`src/rtl/neuron_accumulator.sv`:
```
// neuron_accumulator: sums bias plus sign-magnitude Q5.10 products, then saturates, applies optional ReLU and hands the result out via valid/ready.
module neuron_accumulator #(
    parameter int ACC_W = 26,
    parameter bit RELU  = 1'b1
) (
    input  logic        clk,
    input  logic        reset,
    input  logic        start_i,
    input  logic [15:0] bias_i,
    input  logic [15:0] in_data_i,
    input  logic        in_valid_i,
    input  logic        in_last_i,
    output logic        in_ready_o,
    output logic [15:0] out_data_o,
    output logic        out_valid_o,
    input  logic        out_ready_i
);
    typedef enum logic [1:0] {IDLE, ACCUM, FINAL, OUTPUT} state_t;
    state_t             state_q, state_d;
    logic [ACC_W-1:0]   acc_q, acc_d;
    logic [15:0]        out_q, out_d;
    logic               vld_q, vld_d;
    logic               neg, sat;
    logic [ACC_W-1:0]   mag;
    logic [15:0]        result;
    function automatic logic [ACC_W-1:0] conv(input logic [15:0] x);
        logic [ACC_W-1:0] m;
        m = ACC_W'(x[14:0]);
        return x[15] ? -m : m;
    endfunction
    // Saturation is any magnitude bit above bit 14; negative zero cannot occur since acc=0 has neg=0.
    assign neg    = acc_q[ACC_W-1];
    assign mag    = neg ? -acc_q : acc_q;
    assign sat    = |mag[ACC_W-1:15];
    assign result = neg ? (RELU ? 16'h0000 : (sat ? 16'hFFFF : {1'b1, mag[14:0]}))
                        : (sat ? 16'h7FFF : {1'b0, mag[14:0]});
    always_comb begin
        state_d = state_q;
        acc_d   = acc_q;
        out_d   = out_q;
        vld_d   = vld_q;
        case (state_q)
            IDLE: if (start_i) begin
                acc_d   = conv(bias_i);
                state_d = ACCUM;
            end
            ACCUM: if (in_valid_i) begin
                acc_d   = acc_q + conv(in_data_i);
                state_d = in_last_i ? FINAL : ACCUM;
            end
            FINAL: begin
                out_d   = result;
                vld_d   = 1'b1;
                state_d = OUTPUT;
            end
            OUTPUT: if (out_ready_i) begin
                vld_d   = 1'b0;
                state_d = IDLE;
            end
            default: state_d = IDLE;
        endcase
    end
    always_ff @(posedge clk) begin
        if (!reset) begin
            state_q <= IDLE;
            acc_q   <= '0;
            out_q   <= '0;
            vld_q   <= 1'b0;
        end else begin
            state_q <= state_d;
            acc_q   <= acc_d;
            out_q   <= out_d;
            vld_q   <= vld_d;
        end
    end
    assign in_ready_o  = (state_q == ACCUM);
    assign out_data_o  = out_q;
    assign out_valid_o = vld_q;
endmodule

```
`config.mk`:
```
export PLATFORM = asap7
export DESIGN_NAME = neuron_accumulator
export DESIGN_NICKNAME = d
export VERILOG_FILES = /design/src/rtl/neuron_accumulator.sv
export SDC_FILE = /design/constraint.sdc
export NUM_CORES = 1
export LEC_CHECK = 0
export BUFFER_PORTS_ARGS = -buffer_cell BUFx2_ASAP7_75t_R
export CORE_ASPECT_RATIO = 1.2
export CORE_MARGIN = 0.75
export CORE_UTILIZATION = 55
export CORNER = TC
export CTS_CLUSTER_SIZE = 40
export DETAILED_ROUTE_END_ITERATION = 8
export GPL_ROUTABILITY_DRIVEN = 0
export PLACE_DENSITY_LB_ADDON = 0.15
export SLEW_MARGIN = 10
export SYNTH_ARGS = -nofsm -noshare
export SYNTH_HDL_FRONTEND = slang
export SYNTH_SLANG_ARGS = --single-unit
```
`constraint.sdc`:
```
# times in ps, capacitances in fF
create_clock -name clk -period 530 [get_ports clk]
set_input_delay 106 -clock clk [delete_from_list [all_inputs] [get_ports clk]]
set_output_delay 106 -clock clk [all_outputs]
set_load 2 [all_outputs]
```
; After elaboration in Yosys (flattened, before gate mapping)
; Cells that the tools add are included.
[classes]
addsub = 4
multipliers = 0
div_mod_pow = 0
n_lt_le_gt_ge = 0
n_eq_ne = 6
n_shift = 0
n_mux = 15
n_bitwise = 0
reduce_logical = 7
[ops]
columns = op, count
row1 = two-way mux 26 bit, 5
row2 = negator 15 -> 26 bit, 2
row3 = case mux 26 bit (2 select lines), 1
row4 = two-way mux 15 bit, 2
row5 = adder 26 bit, 1
row6 = negator 26 bit, 1
row7 = OR reduction 11 bit, 1
row8 = two-way mux 2 bit, 4
row9 = case mux 2 bit (4 select lines), 1
row10 = != test 2 bit (second input constant), 3
row11 = AND reduction 3 bit, 2
row12 = equality test 2 bit (second input constant), 2
row13 = nonzero test 2 bit, 2
row14 = equality test 2 x 1 -> 1 bit (second input constant), 1
row15 = logical NOT 2 bit, 1
row16 = case mux 1 bit (2 select lines), 1
row17 = AND reduction 2 bit, 1
row18 = two-way mux 1 bit, 1
[word_totals]
register_bits = 45
latchBits = 0
ram_bits = 0
mem_bits_ro = 0
input_bits = 38
elab_cells = 36
memories = 0

; Depth between registers and ports, before layout
; Gate-level depths: netlist of run 1.
[logic_depth]
word_depth = 5
depth_mapped = 14
mapped_depth_nobuf = 13

; Worst setup path before layout of run 1
; Ideal clock, no wire load.
[synth_timing]
path_kind = input -> register
startpoint = input port in_data_i[0]
endpoint = register acc_q[25]
setup_time_ps = 20.7
arrival_time_ps = 511.0
t_required_ps = 509.3
slack_ps = -1.7
stages = 14
path_buffers = 3
cell_sequence = BUFx3 -> OR5x1 -> BUFx3 -> OR5x1 -> BUFx6f -> NAND2x1 -> XNOR2x2 -> XNOR2x2 -> OA33x2 -> AO31x2 -> OR3x1 -> AND2x2 -> XNOR2x1 -> OAI21x1
[synth_between]
elab_chain_cells = 5
[synth_rtl]
columns = item, line
row1 = from (decl), 10  ; input logic [15:0] in_data_i,
row2 = negator 15 -> 26 bit, 29  ; return x[15] ? -m : m;
row3 = two-way mux 26 bit *, 29
row4 = adder 26 bit *, 48  ; acc_d = acc_q + conv(in_data_i);
row5 = two-way mux 26 bit *, 47  ; ACCUM: if (in_valid_i) begin
row6 = case mux 26 bit (2 select lines) *, 42  ; case (state_q)
row7 = to (signal assigned), 66  ; acc_q <= '0;
row8 = to (signal assigned), 71  ; acc_q <= acc_d;
row9 = to (decl), 20  ; logic [ACC_W-1:0] acc_q, acc_d;
; Mark *: on every way between the ends. The rest lies on a longest branch, timed or not. The select of a mux whose other input is x is not followed.
; A chain may end at the register's enable or synchronous reset.

; Worst setup path in the final report of run 1
[layout_timing]
startpoint = input port in_data_i[4]
endpoint = register acc_q[22]
; Same word-level chain as after synthesis.

==> impl_metrics.toml, run 1 <==
[route]
drc = 0
m2Wirelength_um = 614
dr_wl_m3_um = 853
viasPerCell = 7.521
wl_mm = 1.628
drt_first_pass_iters = 4
drtAntennaViolNets = 0
via_count = 5949
wl_m4_um = 111
wl_per_cell_um = 2.058
drtIter0Drc = 159

[outcome]
status = "complete, no violations"

[clock_network]
clkTransAtPathRegs_ps = 30
cts.sink_count = 44
hold_buffers = 0
htree_levels = 2
clock_path_buffers = 2
cts_tree = "done"
cts-root-buf = "BUFx4"
insertion_delay_ps = 60
cts_setup_buffers = 0
numCtsBuffers = 5
post_cts_resized = 0

[setup_path]
crit_arrival_ps = 521
crit_type = "in2reg"
endpoint_kind = "register"
cp_max_fo = 6
cp-start-kind = "primary input"
crit_path_start = "in_data_i[4]"
regToRegStartpoint = "acc_q[0]"
crit_required_ps = 576

[cells_and_area]
fillCellCount = 752
nets = 737
area_delta_synth_final_pct = 11.08
antenna_cells = 0
final_cell_mix = "63 x AO21x1, 57 x INVx1, 55 x XNOR2x2"
final_layout_size_suffix_gt1_share_pct = 44.92
final_common_cell = "AO21x1"

[grt]
grt_overflow = 0
grt_pass1_wl_mm = 2.608
first_global_vias = 5641
grt_max_degree = 36
grt_use_total_pct = 11.43

[sta]
slew_viol_final = 0
whs_ps = 64.29
min_period_over_period_pct = 89.50
fin_skew_ps = 4.394
max_slew_margin_pct = 46.86
setup_violations = 0
finalHoldViolations = 0
worst_slew_pin_slew_ps = 170.1
timing.fmax_ghz = 2.108
rsz0062_at_grt = "no"
fin_crit_ps = 474.3

[floorplan]
die_width_um = 12.12
core-area_um2 = 131.5
pin_count = 56
rows = 46
die_y_um = 14.25
initial_utilization_pct = 56.64
dieArea_um2 = 172.7

[place]
dp_hpwl_mm = 1.287
port_buffers = 54

[synthesis]
synthCells = 640
ys.flop_type = "DFFHQNx1"
ys_top_cells_by_area = "DFFHQNx1 17%, XNOR2x2 12%, AO21x1 7.4%, OA21x2 5.8%, OA211x2 5.5%"
synth_fp_nets = 679
yosysUniqueCellTypes = 42
syn_area_um2 = 74.46
yosysSeqAreaShare_pct = 17.23
yosysTopAreaCellShare_pct = 17.23
synth_async_sr_flop_share_pct = 0
yosysTopAreaCell = "DFFHQNx1"
syn_area_per_cell_um2 = 0.1163
yosys_register_bits = 44
ys_warn_count = 1

[flow_run]
drv_cap = 0

[power]
finalPower_uw = 456.9
p_leak_nw = 69.52
peakVddDrop_mv = 3.421
p_per_area_nw_per_um2 = 5524

[min_path]
worstHoldStart = "acc_q[0]"
hp-class = "reg2reg"
[cells by family after synthesis]
kind of cell | after synthesis | share of synthesized area, %
AO/OA/AOI/OAI | 207 | 31.86
AND/OR/NAND/NOR | 202 | 25.26
buffers and inverters | 106 | 8.479
XOR/XNOR | 72 | 15.61
flip-flops | 44 | 17.23
adder cells (fa/ha/maj) | 8 | 1.508
other | 1 | 0.05874
[metal layers]
layer | GRT usage (%) | vias up | share of wire, %
M2 | 24.82 | 3229 | 38
M7 | 0 | - | 0
M3 | 25.48 | 289 | 52
M6 | 0 | 0 | 0
M1 | - | 2380 | -
M4 | 1.671 | 49 | 6.8
M5 | 2.762 | 2 | 3.0
[power breakdown]
group          internal, mW  switching (mW)
sequential            0.114          0.0226
clock                0.0381          0.0385
combinational         0.134           0.110
total                 0.286           0.171
[worst max-delay path, cell delays in order]
cell and delay, ps:
BUFx2 17, OR5x1 64, BUFx6f 31, OA31x2 25, XNOR2x2 36, XNOR2x2 39, OR4x1 46, OR2x2 27
OA211x2 35, AND3x1 20, AO221x1 35, XNOR2x1 24, OAI21x1 13
[state kept, by name, indices dropped and copies added, names as in the netlist]
name and flops:
out_data_o 15, out_valid_o 1, acc_q 26, state_q 2
[per-stage QoR]
step	utilization (%)	setup WS, ps	cells	cell area, µm²	TNS (ps)
floorplan	-	1.359	640	74.52	0
global placement	62.06	-5.459	783	81.58	-9.640
detailed placement	62.06	-7.919	783	81.58	-26.21
global route	62.92	46.64	791	82.71	0
finish	62.92	55.67	791	82.71	0
CTS	62.92	58.19	791	82.71	0
[worst paths after layout]
path,end,slack (ps),cells after the start
setup / recovery,acc_q[22],56,13
hold reg to reg,acc_q[0],64,1
hold / removal,acc_q[0],64,1
setup reg to reg,acc_q[22],93,13
[synth_stat cells (2+ instances only)]
| cell | instances |
|---|---|
| OA22x2 | 3 |
| BUFx2 | 44 |
| XNOR2x2 | 55 |
| AO22x1 | 4 |
| AND5x1 | 6 |
| NOR2x1 | 17 |
| AND2x2 | 29 |
| AOI21x1 | 7 |
| OA21x2 | 42 |
| AOI221x1 | 6 |
| OR4x1 | 17 |
| AO21x1 | 63 |
| AO32x1 | 3 |
| OAI21x1 | 22 |
| NAND3x1 | 3 |
| MAJx2 | 7 |
| AOI22x1 | 4 |
| AOI211x1 | 5 |
| OR2x2 | 12 |
| AO221x1 | 3 |
| AND4x1 | 13 |
| BUFx6f | 3 |
| XOR2x2 | 12 |
| AND3x1 | 22 |
| OA211x2 | 35 |
| XNOR2x1 | 5 |
| NAND2x1 | 39 |
| OR5x1 | 6 |
| DFFHQNx1 | 44 |
| OR3x1 | 36 |
| OA31x2 | 5 |
| BUFx3 | 2 |
| INVx1 | 57 |
[layout make-up]
| class | instances | area (µm²) | share of cell area (%) |
|---|---|---|---|
| Clock buffer | 6 | 0.9477 | 1.146 |
| Clock inverter | 2 | 0.1895 | 0.2292 |
| Inverter | 57 | 2.493 | 3.014 |
| Multi-Input combinational cell | 489 | 55.33 | 66.90 |
| Sequential cell | 44 | 12.83 | 15.51 |
| Tap cell | 92 | 2.683 | 3.243 |
| Tie cell | 1 | 0.04374 | 0.05288 |
| Timing Repair Buffer | 100 | 8.194 | 9.907 |
Power figures use the tool's default switching activity.
==> run 2, diff against run 1 <==
--- a/config.mk
+++ b/config.mk
@@ -12,8 +12,8 @@
 export CORNER = TC
 export CTS_CLUSTER_SIZE = 40
 export DETAILED_ROUTE_END_ITERATION = 8
-export GPL_ROUTABILITY_DRIVEN = 0
 export PLACE_DENSITY_LB_ADDON = 0.15
+export RECOVER_POWER = 50
 export SLEW_MARGIN = 10
 export SYNTH_ARGS = -nofsm -noshare
 export SYNTH_HDL_FRONTEND = slang
==> run 2 against run 1 <==
  * Total power is 0.11% lower
  * Worst hold slack gained 0.097 ps
  * Maximum frequency about the same
  * Sequential cell count unchanged
  * Register-to-register slack barely moved
  * Cell count unchanged
  * Non-clock buffer count is the same
  * Clock skew fell by 0.16 ps
  * Clock-buffer cell count did not move
  * Clock power about the same
  * Wire length about the same
  * Critical path type unchanged
  * Largest cell class unchanged
==> impl_metrics.toml, run 2 (synthesis gave the netlist of run 1 again) <==
[cells_and_area]
final_core_util_pct = 62.87
largest_reg_flops = 26
area_delta_synth_final_pct = 10.98
seq_area_um2 = 12.83
fillCellCount = 755
final_common_cell = "AO21x1"
antenna_cells = 0
final_cell_mix = "63 x AO21x1, 59 x BUFx2, 57 x INVx1"
final_layout_size_suffix_gt1_share_pct = 44.92
nets = 737
largest_register = "acc_q"
multi_input_area_um2 = 55.33

[setup_path]
crit_end = "acc_q[22]"
crit_arrival_ps = 521
crit_type = "in2reg"
cp-start-kind = "primary input"
cp_max_fo = 6
rrSetupSlack_ps = 93
crit_path_max_incr_delay_ps = 64
crit_chain = "BUFx2 > OR5x1 > BUFx6f > OA31x2 > XNOR2x2 > XNOR2x2 > OR4x1 > OR2x2 > OA211x2 > AND3x1 > AO221x1 > XNOR2x1 > OAI21x1"
crit_path_start = "in_data_i[4]"
worstRegToRegCells = 13
cpMostUsedCell = "XNOR2x2"
reg2reg_to = "acc_q[22]"
slowest_stage = "OR5x1"
regToRegStartpoint = "acc_q[0]"
endpoint_kind = "register"
crit_required_ps = 576

[sta]
finalHoldViolations = 0
whs_ps = 64.39
max_slew_margin_pct = 46.15
worst_slew_pin_slew_ps = 172.3
fin_crit_ps = 474.7
fin_skew_ps = 4.232
setup_violations = 0
slew_viol_final = 0
fin_ws_ps = 55.27
min_period_over_period_pct = 89.57
rsz0062_at_grt = "no"
timing.fmax_ghz = 2.106
fin_tns_setup_ps = 0

[power]
peakVddDrop_mv = 3.423
p_per_area_nw_per_um2 = 5523
p_leak_nw = 69.32

[clock_network]
clock_path_buffers = 2
hold_buffers = 0
clkTransAtPathRegs_ps = 30
insertion_delay_ps = 60
htree_levels = 2
cts_setup_buffers = 0
post_cts_resized = 0
cts.sink_count = 44
numCtsBuffers = 5
cts-root-buf = "BUFx4"
cts_tree = "done"

[place]
dp_hpwl_mm = 1.287
pre_cts_ws_ps = -7.919
gp_congestion = 0.6182
port_buffers = 54

[outcome]
status = "complete, no violations"

[min_path]
hp-class = "reg2reg"
worstHoldStart = "acc_q[0]"

[route]
drt_first_pass_iters = 4
drc = 0
viasPerCell = 7.532
drtAntennaViolNets = 0
via_count = 5958
drtIter0Drc = 144
wl_per_cell_um = 2.057
wl_mm = 1.627

[floorplan]
dieArea_um2 = 172.7
pin_count = 56
die_y_um = 14.25
core-area_um2 = 131.5
die_width_um = 12.12
rows = 46
initial_utilization_pct = 56.64

[flow_run]
drv_cap = 0

[grt]
grt_overflow = 0
grt_use_total_pct = 11.43
grt_pass1_wl_mm = 2.608
first_global_vias = 5641
grt_max_degree = 36
-- run 2: changes by cell type in the layout (fill, tap and decap cells not counted) --
cell | before | now
BUFx2 | 54 | 59
BUFx3 | 42 | 37
-- run 2: report_power, final --
part / leakage [nW] / internal [mW] / switching, mW
Combinational: 57.9 / 0.134 / 0.110
Sequential: 9.87 / 0.114 / 0.0227
Clock: 1.54 / 0.0381 / 0.0383
-- run 2: worst max-delay path, delay by kind of cell --
family                    cells  cell delay [ps]
xor gates and xnor gates      3              100
AOI/OAI and AO/OA             4              108
buffers and inverters         2               48
and+or+nand+nor               4              157
-- run 2: final cells by class --
class | instances | share of cell area [%]
Clock buffer | 6 | 1.147
Clock inverter | 2 | 0.2294
Inverter | 57 | 3.017
Tap cell | 92 | 3.246
Timing Repair Buffer | 100 | 9.827
Sequential cell | 44 | 15.53
Multi-Input combinational cell | 489 | 66.95
Tie cell | 1 | 0.05293
-- run 2: how the worst min path moves through the flow --
stage | endpoint | cells past startpoint
floorplan | acc_q[0] | 1
global placement | acc_q[0] | 1
detailed placement | acc_q[0] | 1
CTS | acc_q[0] | 1
global route | acc_q[0] | 1
finish | acc_q[0] | 1
-- run 2: stage by stage --
step           power, mW  instance area (µm²)  instances
2_1_floorplan     0.3432                74.52        640
3_3_place_gp      0.3800                81.58        783
3_5_place_dp      0.3827                81.58        783
4_1_cts           0.4556                82.71        791
5_1_grt           0.4695                82.64        791
6_report          0.4564                82.64        791
-- run 2: metal layers --
metal / track usage, % / wire length, µm / vias to the layer above / part of all wire (%)
M5: 2.762 / 48 / 0 / 3.0
M7: 0 / 0 / - / 0
M2: 24.82 / 613 / 3227 / 38
M3: 25.48 / 853 / 299 / 52
M4: 1.671 / 111 / 52 / 6.8
M1: - / - / 2380 / -
M6: 0 / 0 / 0 / 0
==> run 3, diff against run 2 <==
--- a/config.mk
+++ b/config.mk
@@ -8,8 +8,9 @@
 export BUFFER_PORTS_ARGS = -buffer_cell BUFx2_ASAP7_75t_R
 export CORE_ASPECT_RATIO = 1.2
 export CORE_MARGIN = 0.75
-export CORE_UTILIZATION = 55
+export CORE_UTILIZATION = 61
 export CORNER = TC
+export CTS_CLUSTER_DIAMETER = 25
 export CTS_CLUSTER_SIZE = 40
 export DETAILED_ROUTE_END_ITERATION = 8
 export PLACE_DENSITY_LB_ADDON = 0.15
==> constraint.sdc (replaced) <==
# times in ps, capacitances in fF
create_clock -name clk -period 480 [get_ports clk]
set_input_delay 96 -clock clk [delete_from_list [all_inputs] [get_ports clk]]
set_output_delay 96 -clock clk [all_outputs]
set_load 2 [all_outputs]
==> run 3 against run 2 <==
  * Sequential cell count unchanged
  * Combinational power increased by 16%
  * Global-route usage increased by 1.1 points
  * First-iteration DRC count shrank 12%
  * Worst hold slack better by 1.4 ps
  * Non-clock buffer count up 40
  * Wire length fell by 0.37%
  * Register-to-register slack got worse by 48 ps
  * Sequential share of layout area is 0.68 points lower
  * Cell count increased by 4.6%
  * Worst setup slack worse by 34 ps
  * Highest routed layer unchanged
  * Critical path type unchanged
  * Largest cell class unchanged
==> impl_metrics.toml, run 3 (synthesis gave the netlist of run 1 again) <==
[outcome]
status = "complete, no violations"

[route]
wl_mm = 1.621
viasPerCell = 7.502
drt_first_pass_iters = 4
via_count = 6204
dr_wl_m3_um = 883
m2Wirelength_um = 586
drc = 0
drtIter0Drc = 127
drtAntennaViolNets = 0
wl_m4_um = 122
wl_per_cell_um = 1.960

[min_path]
worstHoldStart = "out_valid_o"
whs_endpoint = "out_valid_o"
hold_depth = 2
hp-class = "reg2reg"

[sta]
finalHoldViolations = 0
fin_tns_setup_ps = 0
rsz0062_at_grt = "no"
worst_slew_pin_slew_ps = 179.7
max_slew_margin_pct = 43.84
timing.fmax_ghz = 2.178
slew_viol_final = 0
setup_violations = 0
fin_crit_ps = 459.1
fin_skew_ps = 3.928
min_period_over_period_pct = 95.64

[clock_network]
clock_path_buffers = 2
cts-root-buf = "BUFx4"
cts.sink_count = 44
hold_buffers = 0
htree_levels = 2
insertion_delay_ps = 59
cts_setup_buffers = 0
cts_tree = "done"
numCtsBuffers = 5
clkTransAtPathRegs_ps = 28
post_cts_resized = 0

[floorplan]
dieArea_um2 = 157.6
initial_utilization_pct = 62.40
die_y_um = 13.60
core-area_um2 = 119.3
die_width_um = 11.59
rows = 44
pin_count = 56

[power]
intPower_uw = 326.4
p_leak_nw = 75.42
switchingPower_uw = 190.3
switching_share_pct = 36.83
finalPower_uw = 516.8
peakVddDrop_mv = 4.508
p_per_area_nw_per_um2 = 5979
seq_power_share_pct = 29.1
clockPowerShare_pct = 16.0
combPwrFrac_pct = 54.9

[setup_path]
crit_required_ps = 524
crit_type = "in2reg"
worstRegToRegCells = 13
endpoint_kind = "register"
rrSetupSlack_ps = 45
crit_arrival_ps = 503
cp_max_fo = 9
cp-start-kind = "primary input"
regToRegStartpoint = "acc_q[0]"
reg2reg_to = "acc_q[18]"

[place]
gp_congestion = 0.6237
dp_hpwl_mm = 1.306
port_buffers = 54

[grt]
grt_max_degree = 36
grt_overflow = 0
grt_use_total_pct = 12.55
first_global_vias = 5711
grt_pass1_wl_mm = 2.612

[cells_and_area]
largest_reg_flops = 26
final_cell_mix = "76 x BUFx3, 63 x AO21x1, 58 x BUFx2"
final_common_cell = "BUFx3"
antenna_cells = 0
area_delta_synth_final_pct = 16.10
final_layout_size_suffix_gt1_share_pct = 48.17
largest_register = "acc_q"
nets = 777

[flow_run]
drv_cap = 0
==> run 3: worst max path at each step <==
| stage | start | end | slack, ps | cells after the start |
|---|---|---|---|---|
| after floorplan | in_data_i[1] | acc_q[25] | -27 | 14 |
| after global placement | in_data_i[4] | acc_q[18] | -37 | 13 |
| after detailed placement | in_data_i[4] | acc_q[22] | -40 | 13 |
| after CTS | in_data_i[4] | acc_q[18] | 26 | 13 |
| after global routing | in_data_i[4] | acc_q[18] | 20 | 13 |
| final | in_data_i[4] | acc_q[18] | 21 | 13 |
==> run 3: area by class of cell <==
type | count | area [µm²]
Clock buffer | 6 | 0.9477
Clock inverter | 2 | 0.1895
Fill cell | 702 | 32.88
Inverter | 57 | 2.493
Multi-Input combinational cell | 489 | 55.62
Sequential cell | 44 | 12.83
Tap cell | 88 | 2.566
Tie cell | 1 | 0.04374
Timing Repair Buffer | 140 | 11.75
==> run 3: power groups by stage <==
stage | sequential, mW | combinational (mW) | clock [mW]
after global placement | 0.154 | 0.279 | 0
after floorplan | 0.139 | 0.242 | 0
after global routing | 0.151 | 0.294 | 0.0863
after detailed placement | 0.154 | 0.283 | 0
after CTS | 0.150 | 0.283 | 0.0829
final | 0.150 | 0.284 | 0.0828
==> run 3: metal layers <==
| layer | GRT usage, % | part of all wire [%] | vias to the layer above |
|---|---|---|---|
| M1 | - | - | 2460 |
| M7 | 0 | 0 | - |
| M2 | 27.47 | 36 | 3355 |
| M5 | 2.213 | 1.7 | 0 |
| M6 | 0 | 0 | 0 |
| M4 | 1.345 | 7.5 | 37 |
| M3 | 28.84 | 54 | 352 |
==> run 3: metrics by stage <==
| stage | hold WS, ps | setup WS (ps) | cell area [µm²] | utilization (%) | cells |
|---|---|---|---|---|---|
| floorplan | 61.18 | -26.63 | 75.00 | - | 640 |
| detailed placement | 64.70 | -40.33 | 85.42 | 71.59 | 819 |
| CTS | 65.01 | 26.24 | 86.56 | 72.54 | 827 |
| finish | 65.81 | 20.95 | 86.44 | 72.45 | 827 |
| global route | 64.96 | 20.25 | 86.44 | 72.45 | 827 |
| global placement | 64.70 | -37.10 | 85.42 | 71.59 | 819 |
==> run 3: worst max-delay path, stage by stage <==
cell and delay, ps:
BUFx2 16, OR5x1 59, BUFx6f 29, OA31x2 25
XNOR2x2 36, XNOR2x2 43, OR4x1 44, OR2x2 26
OA211x2 35, AO21x1 26, XNOR2x2 27, OA21x2 24
AOI21x1 12
